<file path="src/rtl/wisc_pipe_pkg.sv">
// Shared pipeline definitions: controller states, the zero register and
// forwarding select encodings.
package wisc_pipe_pkg;

    typedef enum logic [1:0] {
        RUN   = 2'd0,
        IMISS = 2'd1,
        DMISS = 2'd2
    } pipe_state_e;

    localparam logic [3:0] REG_ZERO = 4'h0;

    localparam logic [1:0] FWD_EX   = 2'b10;
    localparam logic [1:0] FWD_MEM  = 2'b01;
    localparam logic [1:0] FWD_NONE = 2'b00;

    // A producer only conflicts with a consumer when it names a real register.
    function automatic logic reg_match(input logic [3:0] producer, input logic [3:0] consumer);
        return (producer != REG_ZERO) && (producer == consumer);
    endfunction

endpackage

</file>
<file path="src/rtl/hazard_detect.sv">
// Combinational load-use and branch-operand hazard decode for the ID stage.
// Optional feature: MEM_MEM_FWD_EN waives the store-data (rt-only) load-use stall.
module hazard_detect
    import wisc_pipe_pkg::*;
(
    input  logic [3:0] if_id_rs,
    input  logic [3:0] if_id_rt,
    input  logic       if_id_branch,
    input  logic       if_id_store,
    input  logic [3:0] id_ex_rd,
    input  logic       id_ex_write_reg,
    input  logic       id_ex_mem_read,
    input  logic [3:0] ex_mem_rd,
    input  logic       ex_mem_write_reg,
    output logic       load_use,
    output logic       branch_haz
);

`ifdef MEM_MEM_FWD_EN
    localparam logic MEM_FWD = 1'b1;
`else
    localparam logic MEM_FWD = 1'b0;
`endif

    logic rs_hit;
    logic rt_hit;
    logic rt_waived;
    logic br_ex_hit;
    logic br_mem_hit;

    always_comb begin
        rs_hit     = reg_match(id_ex_rd, if_id_rs);
        rt_hit     = reg_match(id_ex_rd, if_id_rt);
        // Store data can be forwarded MEM->MEM, so only an address (rs) use must wait.
        rt_waived  = MEM_FWD && if_id_store && !rs_hit;
        load_use   = id_ex_mem_read && (rs_hit || (rt_hit && !rt_waived));
        br_ex_hit  = id_ex_write_reg  && reg_match(id_ex_rd,  if_id_rs);
        br_mem_hit = ex_mem_write_reg && reg_match(ex_mem_rd, if_id_rs);
        branch_haz = if_id_branch && (br_ex_hit || br_mem_hit);
    end

endmodule

</file>
<file path="src/rtl/hazard_ctrl.sv">
// Pipeline hazard controller: cache-miss sequencing FSM, stall/flush muxing
// and saturating stall-cycle counter. Optional feature macro: MEM_MEM_FWD_EN.
module hazard_ctrl
    import wisc_pipe_pkg::*;
(
    input  logic        clk,
    input  logic        rst,
    input  logic [3:0]  if_id_rs,
    input  logic [3:0]  if_id_rt,
    input  logic        if_id_branch,
    input  logic        if_id_store,
    input  logic [3:0]  id_ex_rd,
    input  logic        id_ex_write_reg,
    input  logic        id_ex_mem_read,
    input  logic [3:0]  ex_mem_rd,
    input  logic        ex_mem_write_reg,
    input  logic        branch_taken,
    input  logic        icache_miss,
    input  logic        dcache_miss,
    input  logic        mem_ready,
    output logic        pc_stall,
    output logic        if_id_stall,
    output logic        id_ex_stall,
    output logic        ex_mem_stall,
    output logic        if_id_flush,
    output logic        id_ex_flush,
    output logic        mem_wb_flush,
    output logic        mem_sel,
    output logic [15:0] stall_cycles
);

    pipe_state_e state_q, state_d;
    logic [15:0] stall_cycles_q, stall_cycles_d;
    logic        load_use;
    logic        branch_haz;
    logic        hz_stall;

    hazard_detect u_hazard_detect (
        .if_id_rs         (if_id_rs),
        .if_id_rt         (if_id_rt),
        .if_id_branch     (if_id_branch),
        .if_id_store      (if_id_store),
        .id_ex_rd         (id_ex_rd),
        .id_ex_write_reg  (id_ex_write_reg),
        .id_ex_mem_read   (id_ex_mem_read),
        .ex_mem_rd        (ex_mem_rd),
        .ex_mem_write_reg (ex_mem_write_reg),
        .load_use         (load_use),
        .branch_haz       (branch_haz)
    );

    assign hz_stall = load_use || branch_haz;

    always_ff @(posedge clk or posedge rst) begin
        if (rst) begin
            state_q        <= RUN;
            stall_cycles_q <= 16'h0000;
        end else begin
            state_q        <= state_d;
            stall_cycles_q <= stall_cycles_d;
        end
    end

    always_comb begin
        state_d      = state_q;
        pc_stall     = 1'b0;
        if_id_stall  = 1'b0;
        id_ex_stall  = 1'b0;
        ex_mem_stall = 1'b0;
        if_id_flush  = 1'b0;
        id_ex_flush  = 1'b0;
        mem_wb_flush = 1'b0;
        mem_sel      = 1'b0;

        case (state_q)
            RUN: begin
                if (hz_stall) begin
                    pc_stall    = 1'b1;
                    if_id_stall = 1'b1;
                    id_ex_flush = 1'b1;
                end else if (branch_taken) begin
                    if_id_flush = 1'b1;
                end
                if (dcache_miss) begin
                    state_d = DMISS;
                end else if (icache_miss) begin
                    state_d = IMISS;
                end
            end
            DMISS: begin
                pc_stall     = 1'b1;
                if_id_stall  = 1'b1;
                id_ex_stall  = 1'b1;
                ex_mem_stall = 1'b1;
                mem_wb_flush = 1'b1;
                mem_sel      = 1'b1;
                if (mem_ready) begin
                    state_d = icache_miss ? IMISS : RUN;
                end
            end
            IMISS: begin
                pc_stall    = 1'b1;
                if_id_flush = 1'b1;
                // A data miss raised mid-ifetch freezes the back end but waits for the port.
                if (dcache_miss) begin
                    if_id_stall  = 1'b1;
                    id_ex_stall  = 1'b1;
                    ex_mem_stall = 1'b1;
                    mem_wb_flush = 1'b1;
                end
                if (mem_ready) begin
                    state_d = dcache_miss ? DMISS : RUN;
                end
            end
            default: begin
                state_d = RUN;
            end
        endcase

        if (rst) begin
            pc_stall     = 1'b0;
            if_id_stall  = 1'b0;
            id_ex_stall  = 1'b0;
            ex_mem_stall = 1'b0;
            if_id_flush  = 1'b0;
            id_ex_flush  = 1'b0;
            mem_wb_flush = 1'b0;
            mem_sel      = 1'b0;
        end
    end

    always_comb begin
        stall_cycles_d = stall_cycles_q;
        if (pc_stall && (stall_cycles_q != 16'hFFFF)) begin
            stall_cycles_d = stall_cycles_q + 16'd1;
        end
    end

    assign stall_cycles = stall_cycles_q;

endmodule

</file>
<file path="config.mk">
export PLATFORM = ihp-sg13g2
export DESIGN_NAME = hazard_ctrl
export DESIGN_NICKNAME = d
export VERILOG_FILES = /design/src/rtl/wisc_pipe_pkg.sv /design/src/rtl/hazard_detect.sv /design/src/rtl/hazard_ctrl.sv
export SDC_FILE = /design/constraint.sdc
export NUM_CORES = 1
export LEC_CHECK = 0
export ABC_AREA = 0
export BUFFER_PORTS_ARGS = -buffer_cell sg13g2_buf_2
export CAP_MARGIN = 10
export CORE_MARGIN = 20
export CORE_UTILIZATION = 45
export CTS_BUF_LIST = sg13g2_buf_16
export DETAILED_ROUTE_END_ITERATION = 8
export HOLD_SLACK_MARGIN = 0.08
export PLACE_DENSITY = 0.74
export SLEW_MARGIN = 10
export SYNTH_ARGS = -nofsm -noshare
export SYNTH_HDL_FRONTEND = slang
export SYNTH_SLANG_ARGS = --single-unit
</file>
<file path="constraint.sdc">
create_clock -name clk -period 3.9 [get_ports clk]
set_clock_uncertainty 0.05 [all_clocks]
set_input_delay 0.78 -clock clk [delete_from_list [all_inputs] [get_ports clk]]
set_output_delay 0.78 -clock clk [all_outputs]
set_load 0.03 [all_outputs]
</file>
==> results of run 1 <==
layout make-up:
class / count / share of cell area, %
inverters: 4 / 0.791
flip-flops and latches: 18 / 32.0
multi-input cells: 101 / 41.3
clock inverters: 2 / 0.396
clock buffers: 5 / 8.24
repair buffers: 53 / 17.2
per-stage QoR:
| stage | power, W | cell area (sq um) | utilization [%] |
|---|---|---|---|
| finish | 0.000745 | 2750 | 63.3 |
| global route | 0.000774 | 2750 | 63.3 |
| CTS | 0.000750 | 2750 | 63.3 |
| global placement | 0.000491 | 2510 | 57.8 |
| floorplan | 0.000441 | 2100 | - |
| detailed placement | 0.000498 | 2510 | 57.8 |
logic make-up after synthesis:
kind of cell              count (synthesis)  share of synthesized area, %
xor gates and xnor gates                 23                          15.9
and+or+nand+nor                          61                          29.4
AOI/OAI and AO/OA                        15                          7.17
muxes                                     2                          1.73
DFF                                      18                          42.0
buffers and inverters                     9                          3.80
routing by layer:
metal   wire (um)  vias to the layer above
Metal4        113                        0
Metal5          0                        -
Metal1          -                      572
Metal3       1770                       18
Metal2       2800                      477
registers in the layout, indices dropped and copies added (netlist names):
name / cells
stall_cycles: 16
state_q: 2
where the power goes:
group / internal [W] / switching, W
logic: 0.0000648 / 0.000105
clock network: 0.000188 / 0.0000617
registers: 0.000299 / 0.0000264
synth_stat cells:
library cell	n
a21oi_1	6
or2_1	4
nor2_1	4
mux2_1	2
nand2_1	11
nor4_1	4
xnor2_1	9
o21ai_1	5
nor2b_1	1
and2_1	3
nand2_2	1
buf_1	2
a21o_1	2
nand2b_1	2
a21oi_2	1
and4_1	3
dfrbpq_1	18
and4_2	1
a22oi_1	1
nand3_1	9
nor3_1	8
nand4_1	3
xor2_1	14
and3_1	3
buf_4	3
nand3b_1	1
nor4_2	3
inv_1	4
worst max path at each step:
stage | from | end | cells after the start
2_1_floorplan | if_id_rs[1] | if_id_stall | 6
4_1_cts | if_id_rs[1] | if_id_stall | 8
3_5_place_dp | if_id_rs[1] | if_id_stall | 8
5_1_grt | if_id_rs[1] | if_id_stall | 8
3_3_place_gp | if_id_rs[1] | if_id_stall | 8
6_report | if_id_rs[1] | if_id_stall | 8
worst max-delay path: cells and delay by family:
kind / cells / cell delay [ps]
AO/OA/AOI/OAI: 1 / 150
XOR/XNOR: 1 / 110
buffers and inverters: 2 / 190
AND/OR/NAND/NOR: 4 / 550
==> metrics.json, run 1 <==
{
  "timing": {
    "fin_crit_ps": 2620,
    "timing.max_slew.rel_slack_pct": 89.9,
    "number_of_failing_setup_endpoints_in_the_final_timing_report": 0,
    "fanout_violations": 0,
    "finalCritPeriodShare_pct": 67.1,
    "maxSlewViolCount": 0,
    "sum_of_negative_setup_slack_ps": 0,
    "fin_hold_ws_ps": 237,
    "hold_viol": 0,
    "layout_setup_ws_ps": 1280,
    "grt_setup_unrepaired": "no",
    "tightest_slew_ps": 253,
    "fmaxAchievable_ghz": 0.382
  },
  "setup_path": {
    "critPathMostFrequentCell": "buf_2",
    "critPathKind": "in -> out",
    "element_type_at_the_critical_path_end": "output port",
    "critical_path.reg2reg.startpoint": "stall_cycles[0]$_DFFE_PP0P_",
    "crit_slowest_cell": "nor4_2",
    "regToRegEndpoint": "stall_cycles[6]$_DFFE_PP0P_",
    "crit_path_cell_trace": "buf_2 -> xor2_1 -> nor4_2 -> a22oi_1 -> and2_1 -> nor4_1 -> or2_1 -> buf_2",
    "cp_max_fo": 3,
    "flop_to_flop_setup_slack_ps": 2490,
    "critical_path.startpoint_type": "input pin",
    "worstPathRequired_ps": 3070,
    "crit_path_max_incr_delay_ps": 150,
    "arrival_ps": 1790,
    "r2r_cells": 6
  },
  "cells_and_area": {
    "final-seq-area_sq_um": 882,
    "num_antenna_cells": 0,
    "finish.cell_count_without_fillers": 183,
    "commonest_non_fill_non_tap_cell_in_the_layout": "buf_2",
    "post_route_cells_drive_above_1_share_pct": 32.8,
    "layout_common_cells": "buf_2, dfrbpq_1, xor2_1",
    "areaGrowthSynthToFinish_pct": 31.1,
    "footprint_of_the_multi_input_gates_sq_mm": 0.00114,
    "nets": 210,
    "num-fill-cells": 235
  },
  "synth": {
    "postSynthRegisterBits": 18,
    "yosys.area.top_type_share_pct": 42.0,
    "post_synthesis_cell_count": 128,
    "average_size_of_a_mapped_cell_sq_um": 16.4,
    "synth_top_cell_by_area": "dfrbpq_1",
    "synth.yosys.seq_area_share_pct": 42.0,
    "synth.cell_area_sq_mm": 0.00210,
    "mappedNetlistNets": 155,
    "synth_cell_type_count": 28,
    "synth.area.top_cells": "dfrbpq_1, xor2_1, xnor2_1, nand3_1, nand2_1",
    "yosys_warnings": 1
  },
  "place": {
    "place_congestion": 0.556,
    "io_buffer_count": 49,
    "cell_count_post_placement": 176,
    "detailedPlacementHpwl_um": 3930,
    "placement.setup.worst_slack_ps": 1290
  },
  "clock_tree": {
    "clkSlewWorstSetupHoldPaths_ps": 20,
    "cts_inserted_buffers": 5,
    "cts_repair_resize_count": 0,
    "clock_tree.htree_level_count": 2,
    "cts-hold-fix-buffers": 0,
    "worstSkewPairLatency_ps": 130,
    "cts_setup_buffers": 0,
    "tritoncts": "done",
    "cts_num_sinks": 18,
    "clock_path_buffers": 2,
    "cts.root.buffer_cell": "buf_16"
  },
  "global_route": {
    "globalRoute.totalOverflow": 0,
    "global_route.usage.metal3_pct": 7.62,
    "grt_first_pass_wirelength_um": 7320,
    "total_routing_usage_reported_by_global_routing_pct": 5.75,
    "top_usage_layer_grt": "Metal2",
    "number_of_global_route_vias_before_repair": 1069,
    "grtUsagemetal4_pct": 0,
    "metal2_global_route_usage_pct": 16.6,
    "initial_antenna_violation_count": 0,
    "pin_count_of_the_biggest_net_entering_global_routing": 9
  },
  "power": {
    "power-per-cell-area_mw_per_mm2": 271,
    "static-leakage-power_nw": 117,
    "ir_worst_vdd_uv": 2410
  },
  "floorplan": {
    "die_area_sq_mm": 0.0117,
    "num_rows": 17,
    "floorplan.initialDensity_pct": 48.3,
    "placeableCoreArea_sq_mm": 0.00435,
    "total_number_of_tap_cells": 0,
    "die_width_um": 108,
    "chipHeight_um": 108,
    "top_level_ports": 51
  },
  "worst_hold_path": {
    "holdPathEnd": "stall_cycles[3]$_DFFE_PP0P_",
    "hold_depth": 1,
    "min-delay-start": "stall_cycles[3]$_DFFE_PP0P_",
    "type_of_the_most_critical_hold_path": "reg -> reg"
  },
  "routing": {
    "post_route_antenna_net_violation_count": 0,
    "total_vias_in_the_final_route": 1067,
    "route.final.wire_length_um": 4680,
    "detail_route.first_pass.iterations": 4,
    "routed_wirelength_normalized_by_instance_count_um": 25.6,
    "drt_first_iter_violations": 72,
    "drcViolationCount": 0,
    "avgViaCountPerCell": 5.83
  },
  "status": {
    "outcome": "finished clean"
  },
  "flow_run": {
    "maxCapViolCount": 0
  }
}
Power figures use the tool's default switching activity.
==> run 2: changes to the inputs <==
--- a/config.mk
+++ b/config.mk
@@ -5,7 +5,7 @@
 export SDC_FILE = /design/constraint.sdc
 export NUM_CORES = 1
 export LEC_CHECK = 0
-export ABC_AREA = 0
+export ABC_AREA = 1
 export BUFFER_PORTS_ARGS = -buffer_cell sg13g2_buf_2
 export CAP_MARGIN = 10
 export CORE_MARGIN = 20
@@ -13,7 +13,7 @@
 export CTS_BUF_LIST = sg13g2_buf_16
 export DETAILED_ROUTE_END_ITERATION = 8
 export HOLD_SLACK_MARGIN = 0.08
-export PLACE_DENSITY = 0.74
+export PLACE_DENSITY = 0.73
 export SLEW_MARGIN = 10
 export SYNTH_ARGS = -nofsm -noshare
 export SYNTH_HDL_FRONTEND = slang
==> constraint.sdc (replaced) <==
create_clock -name clk -period 2.5 [get_ports clk]
set_clock_uncertainty 0.05 [all_clocks]
set_input_delay 0.5 -clock clk [delete_from_list [all_inputs] [get_ports clk]]
set_output_delay 0.5 -clock clk [all_outputs]
set_load 0.03 [all_outputs]
==> run 2 against run 1 <==
Compared with the run above:
- worst setup slack worse by 1000 ps
- cell count up 24%
- combinational power up 99%
- utilization down 1.8 points
- non-clock buffer count up 4
==> metrics.json, run 2 <==
{
  "status": {
    "outcome": "finished clean"
  },
  "clock_tree": {
    "cts_num_sinks": 18,
    "cts_setup_buffers": 0,
    "tritoncts": "done",
    "worstSkewPairLatency_ps": 130,
    "cts_inserted_buffers": 5,
    "cts-hold-fix-buffers": 0,
    "clkSlewWorstSetupHoldPaths_ps": 20,
    "clock_path_buffers": 2,
    "clock_tree.htree_level_count": 2,
    "cts_repair_resize_count": 0,
    "cts.root.buffer_cell": "buf_16"
  },
  "setup_path": {
    "cp_max_fo": 8,
    "critPathMostFrequentCell": "nor3_2",
    "arrival_ps": 2190,
    "crit_path_max_incr_delay_ps": 290,
    "critPathKind": "reg -> reg",
    "critical_path.n_buffers_inverters": 1,
    "cpLargestDelayFamily": "simple AND/OR/NAND/NOR gates",
    "worstPathRequired_ps": 2460,
    "element_type_at_the_critical_path_end": "register",
    "crit_slowest_cell": "nand3_1",
    "critical_path.startpoint_type": "register",
    "crit_path_cell_trace": "nand2_2 -> nor3_2 -> nand4_1 -> nor3_2 -> nand4_1 -> nor3_2 -> nand3_1 -> buf_1 -> nand3_1 -> nand2_1"
  },
  "routing": {
    "route.final.wire_length_um": 5110,
    "total_vias_in_the_final_route": 1252,
    "detail_route.first_pass.iterations": 4,
    "drt_first_iter_violations": 66,
    "drcViolationCount": 0,
    "post_route_antenna_net_violation_count": 0,
    "routed_wirelength_normalized_by_instance_count_um": 22.5,
    "avgViaCountPerCell": 5.52
  },
  "synth": {
    "yosysMostFrequentCell": "nand3_1",
    "average_size_of_a_mapped_cell_sq_um": 13.4,
    "synth_cell_type_count": 21,
    "post_synthesis_mux_area_share_pct": 0,
    "synth.yosys.seq_area_share_pct": 38.9,
    "synth.area.top_cells": "dfrbpq_1, nand3_1, nand2_1, xnor2_1, xor2_1",
    "yosys-top-cells-count": "nand3_1, nand2_1, dfrbpq_1, inv_1",
    "post_synthesis_cell_count": 169,
    "synth_top_cell_by_area": "dfrbpq_1",
    "synth-simple-area-share_pct": 36.8,
    "synth_comb_area_leader": "simple AND/OR/NAND/NOR gates",
    "mappedNetlistNets": 196,
    "synth.cell_area_sq_mm": 0.00227,
    "yosys_warnings": 1,
    "yosys.area_share.xor_xnor_pct": 12.8,
    "yosys.area.top_type_share_pct": 38.9,
    "synth_ff_type": "dfrbpq_1",
    "postSynthRegisterBits": 18,
    "synth_compound_area_share_pct": 4.80
  },
  "place": {
    "io_buffer_count": 49,
    "place_congestion": 0.593,
    "cell_count_post_placement": 220,
    "detailedPlacementHpwl_um": 4160
  },
  "timing": {
    "timing.max_slew.rel_slack_pct": 88.9,
    "finalCritPeriodShare_pct": 89.1,
    "sum_of_negative_setup_slack_ps": 0,
    "tightest_slew_ps": 278,
    "maxSlewViolCount": 0,
    "number_of_failing_setup_endpoints_in_the_final_timing_report": 0,
    "hold_viol": 0,
    "fmaxAchievable_ghz": 0.449,
    "fanout_violations": 0,
    "grt_setup_unrepaired": "no",
    "fin_crit_ps": 2230
  },
  "floorplan": {
    "chipHeight_um": 111,
    "total_number_of_tap_cells": 0,
    "placeableCoreArea_sq_mm": 0.00480,
    "top_level_ports": 51,
    "die_area_sq_mm": 0.0123,
    "floorplan.initialDensity_pct": 47.2,
    "num_rows": 18,
    "die_width_um": 111
  },
  "cells_and_area": {
    "areaGrowthSynthToFinish_pct": 30.2,
    "layout_common_cells": "buf_2, nand3_1, nand2_1",
    "num-fill-cells": 269,
    "largest_reg_flops": 16,
    "commonest_non_fill_non_tap_cell_in_the_layout": "buf_2",
    "nets": 254,
    "num_antenna_cells": 0,
    "finish.cell_count_without_fillers": 227,
    "post_route_cells_drive_above_1_share_pct": 26.0
  },
  "global_route": {
    "initial_antenna_violation_count": 0,
    "number_of_global_route_vias_before_repair": 1259,
    "globalRoute.totalOverflow": 0,
    "grt_first_pass_wirelength_um": 8160,
    "pin_count_of_the_biggest_net_entering_global_routing": 9,
    "total_routing_usage_reported_by_global_routing_pct": 5.99
  },
  "power": {
    "post-layout-total-power_w": 0.00123,
    "power-per-cell-area_mw_per_mm2": 415,
    "ir_worst_vdd_uv": 3410,
    "static-leakage-power_nw": 133
  },
  "flow_run": {
    "maxCapViolCount": 0
  },
  "worst_hold_path": {
    "type_of_the_most_critical_hold_path": "reg -> reg"
  }
}
==> run 2: logic make-up after synthesis <==
group | after synthesis
compound gates | 12
xor+xnor | 20
buf+inv | 24
flops | 18
simple gates | 95
==> run 2: tightest hold or removal path, cell delays in order (launching register included) <==
cell and delay [ps]:
dfrbpq_1 180, nand3_1 50, nand2_1 40
==> run 2: area by class of cell <==
type                       instances  area [sq um]  area share, %
inverter                          18          98.0           3.32
sequential                        18           882           29.9
clock inverter                     2          10.9          0.369
clock buffer                       5           227           7.68
multi-input combinational        127          1230           41.8
timing repair buffer              57           503           17.0
==> run 2: per-stage QoR <==
stage	utilization [%]	setup slack, ps	cell area (sq um)	hold slack [ps]
after floorplan	-	499	2270	281
after global placement	56.6	390	2720	244
after detailed placement	56.6	304	2720	248
after CTS	61.5	283	2950	253
after global routing	61.5	98.6	2950	272
final	61.5	272	2950	249
==> run 2: power by group <==
| part | switching (W) | internal [W] |
|---|---|---|
| logic | 0.000215 | 0.000123 |
| registers | 0.0000391 | 0.000456 |
| clock network | 0.0000994 | 0.000293 |
| total | 0.000353 | 0.000872 |
==> run 2: path summary, 6_finish.rpt <==
| path | startpoint | endpoint | slack [ps] | cells after the start |
|---|---|---|---|---|
| max in group asynchronous | rst | stall_cycles[8]$_DFFE_PP0P_ | 1320 | 4 |
| worst min register to register | stall_cycles[3]$_DFFE_PP0P_ | stall_cycles[3]$_DFFE_PP0P_ | 250 | 2 |
| worst min-delay path | stall_cycles[3]$_DFFE_PP0P_ | stall_cycles[3]$_DFFE_PP0P_ | 250 | 2 |
| min in group asynchronous | rst | stall_cycles[5]$_DFFE_PP0P_ | 790 | 3 |
| worst max register to register | stall_cycles[0]$_DFFE_PP0P_ | stall_cycles[4]$_DFFE_PP0P_ | 270 | 10 |
| worst max-delay path | stall_cycles[0]$_DFFE_PP0P_ | stall_cycles[4]$_DFFE_PP0P_ | 270 | 10 |
==> run 2: per-layer routing <==
layer	global-route usage (%)	up-vias	routed length, um
Metal1	-	686	-
Metal2	16.7	550	2870
Metal3	8.38	16	2120
Metal4	0	0	118
Metal5	0	-	0
==> run 3: changes to the inputs <==
--- a/config.mk
+++ b/config.mk
@@ -5,7 +5,7 @@
 export SDC_FILE = /design/constraint.sdc
 export NUM_CORES = 1
 export LEC_CHECK = 0
-export ABC_AREA = 1
+export ABC_AREA = 0
 export BUFFER_PORTS_ARGS = -buffer_cell sg13g2_buf_2
 export CAP_MARGIN = 10
 export CORE_MARGIN = 20
@@ -13,7 +13,7 @@
 export CTS_BUF_LIST = sg13g2_buf_16
 export DETAILED_ROUTE_END_ITERATION = 8
 export HOLD_SLACK_MARGIN = 0.08
-export PLACE_DENSITY = 0.73
+export PLACE_DENSITY = 0.74
 export SLEW_MARGIN = 10
 export SYNTH_ARGS = -nofsm -noshare
 export SYNTH_HDL_FRONTEND = slang
==> run 3 against run 2 <==
Compared with the run above:
- sequential power grew 2%
- die area shrank 4.8%
- global-route usage shrank 0.48 points
- highest routed layer unchanged
- worst hold slack lost 14 ps
- critical endpoint is now if_id_stall
- largest cell class unchanged
- sequential cell count is the same
- critical path type is now in -> out
- utilization grew 1.8 points
==> metrics.json, run 3 (synthesized netlist as in run 1, its figures left out) <==
{
  "global_route": {
    "number_of_global_route_vias_before_repair": 1066,
    "globalRoute.totalOverflow": 0,
    "pin_count_of_the_biggest_net_entering_global_routing": 9,
    "grt_first_pass_wirelength_um": 7160,
    "total_routing_usage_reported_by_global_routing_pct": 5.51,
    "initial_antenna_violation_count": 0
  },
  "cells_and_area": {
    "num_antenna_cells": 0,
    "num-fill-cells": 223,
    "largest_reg_flops": 16,
    "commonest_non_fill_non_tap_cell_in_the_layout": "buf_2",
    "areaGrowthSynthToFinish_pct": 31.1,
    "finish.instance_area_sq_mm": 0.00275,
    "nets": 210,
    "post_route_cells_drive_above_1_share_pct": 32.8,
    "layout_common_cells": "buf_2, dfrbpq_1, xor2_1"
  },
  "clock_tree": {
    "tritoncts": "done",
    "clock_path_buffers": 2,
    "cts_repair_resize_count": 0,
    "cts_setup_buffers": 0,
    "cts-hold-fix-buffers": 0,
    "clock_tree.htree_level_count": 2,
    "worstSkewPairLatency_ps": 130,
    "cts_num_sinks": 18,
    "cts_inserted_buffers": 5,
    "cts.root.buffer_cell": "buf_16",
    "clkSlewWorstSetupHoldPaths_ps": 20
  },
  "worst_hold_path": {
    "holdPathEnd": "stall_cycles[3]$_DFFE_PP0P_",
    "min-delay-start": "stall_cycles[3]$_DFFE_PP0P_",
    "hold_depth": 1,
    "type_of_the_most_critical_hold_path": "reg -> reg"
  },
  "floorplan": {
    "total_number_of_tap_cells": 0,
    "num_rows": 17,
    "floorplan.initialDensity_pct": 48.3,
    "chipHeight_um": 108,
    "placeableCoreArea_sq_mm": 0.00435,
    "die_area_sq_mm": 0.0117,
    "die_width_um": 108,
    "top_level_ports": 51
  },
  "place": {
    "detailedPlacementHpwl_um": 3800,
    "placement.setup.worst_slack_ps": 453,
    "place_congestion": 0.557,
    "io_buffer_count": 49,
    "place_area_sq_mm": 0.00251
  },
  "power": {
    "static-leakage-power_nw": 119,
    "power-per-cell-area_mw_per_mm2": 421,
    "ir_worst_vdd_uv": 4180
  },
  "setup_path": {
    "r2r_cells": 6,
    "cp_max_fo": 3,
    "critical_path.startpoint_type": "input pin",
    "flop_to_flop_setup_slack_ps": 1100,
    "element_type_at_the_critical_path_end": "output port",
    "arrival_ps": 1500,
    "regToRegEndpoint": "stall_cycles[6]$_DFFE_PP0P_",
    "worstPathRequired_ps": 1950,
    "worst_setup_path_startpoint": "if_id_rs[1]",
    "critical_path.reg2reg.startpoint": "stall_cycles[0]$_DFFE_PP0P_",
    "critPathKind": "in -> out"
  },
  "timing": {
    "fin_crit_ps": 2050,
    "maxSlewViolCount": 0,
    "layout_setup_ws_ps": 453,
    "fmaxAchievable_ghz": 0.489,
    "finalCritPeriodShare_pct": 81.9,
    "number_of_failing_setup_endpoints_in_the_final_timing_report": 0,
    "grt_setup_unrepaired": "no",
    "fanout_violations": 0,
    "hold_viol": 0,
    "sum_of_negative_setup_slack_ps": 0,
    "timing.max_slew.rel_slack_pct": 89.6,
    "tightest_slew_ps": 261
  },
  "routing": {
    "post_route_antenna_net_violation_count": 0,
    "route.final.wire_length_um": 4630,
    "drt_first_iter_violations": 62,
    "total_vias_in_the_final_route": 1061,
    "avgViaCountPerCell": 5.80,
    "routed_wirelength_normalized_by_instance_count_um": 25.3,
    "detail_route.first_pass.iterations": 4,
    "drcViolationCount": 0
  },
  "flow_run": {
    "maxCapViolCount": 0
  },
  "status": {
    "outcome": "finished clean"
  }
}
## run 3: cell count changes in the layout (fill, tap and decap cells not counted), moves of 3 or more
cell / change
and2_1: +3
and4_1: +3
buf_1: -4
inv_1: -14
nand2_1: -17
nand3_1: -27
nor2_1: -6
nor2b_1: -6
nor3_1: +6
nor3_2: -3
nor4_1: +3
nor4_2: +3
or2_1: +4
xor2_1: +4
## run 3: through the flow
stage	power, W	utilization [%]	instances	hold WS (ps)
after floorplan	0.000689	-	128	305
after global placement	0.000767	57.8	176	230
after detailed placement	0.000775	57.8	176	233
after CTS	0.00117	63.3	183	241
after global routing	0.00120	63.3	183	247
final	0.00116	63.3	183	236
## run 3: where the power goes
| group | internal, W | switching [W] |
|---|---|---|
| combinational | 0.000101 | 0.000161 |
| sequential | 0.000467 | 0.0000401 |
| clock | 0.000293 | 0.0000964 |
| total | 0.000861 | 0.000298 |
## run 3: worst max path at each step
stage / end / slack [ps]
6_report: if_id_stall / 450
5_1_grt: pc_stall / 380
4_1_cts: if_id_stall / 450
3_5_place_dp: if_id_stall / 450
3_3_place_gp: if_id_stall / 480
2_1_floorplan: if_id_stall / 260
## run 3: area by class of cell
type	instances	area [sq um]	area share, %
clock inverter	2	10.9	0.396
multi-input combinational	101	1140	41.3
clock buffer	5	227	8.24
inverter	4	21.8	0.791
timing repair buffer	53	474	17.2
sequential	18	882	32.0
## run 3: critical path, cell delays in order
cell     delay, ps
buf_2           70
xor2_1         110
nor4_2         150
a22oi_1        150
and2_1         120
nor4_1         160
or2_1          130
buf_2          110
## run 3: routing by layer
| layer | track usage, % | wire length (um) | up-vias |
|---|---|---|---|
| Metal1 | - | - | 571 |
| Metal5 | 0 | 0 | - |
| Metal3 | 7.59 | 1750 | 19 |
| Metal2 | 15.5 | 2790 | 471 |
| Metal4 | 0 | 87 | 0 |
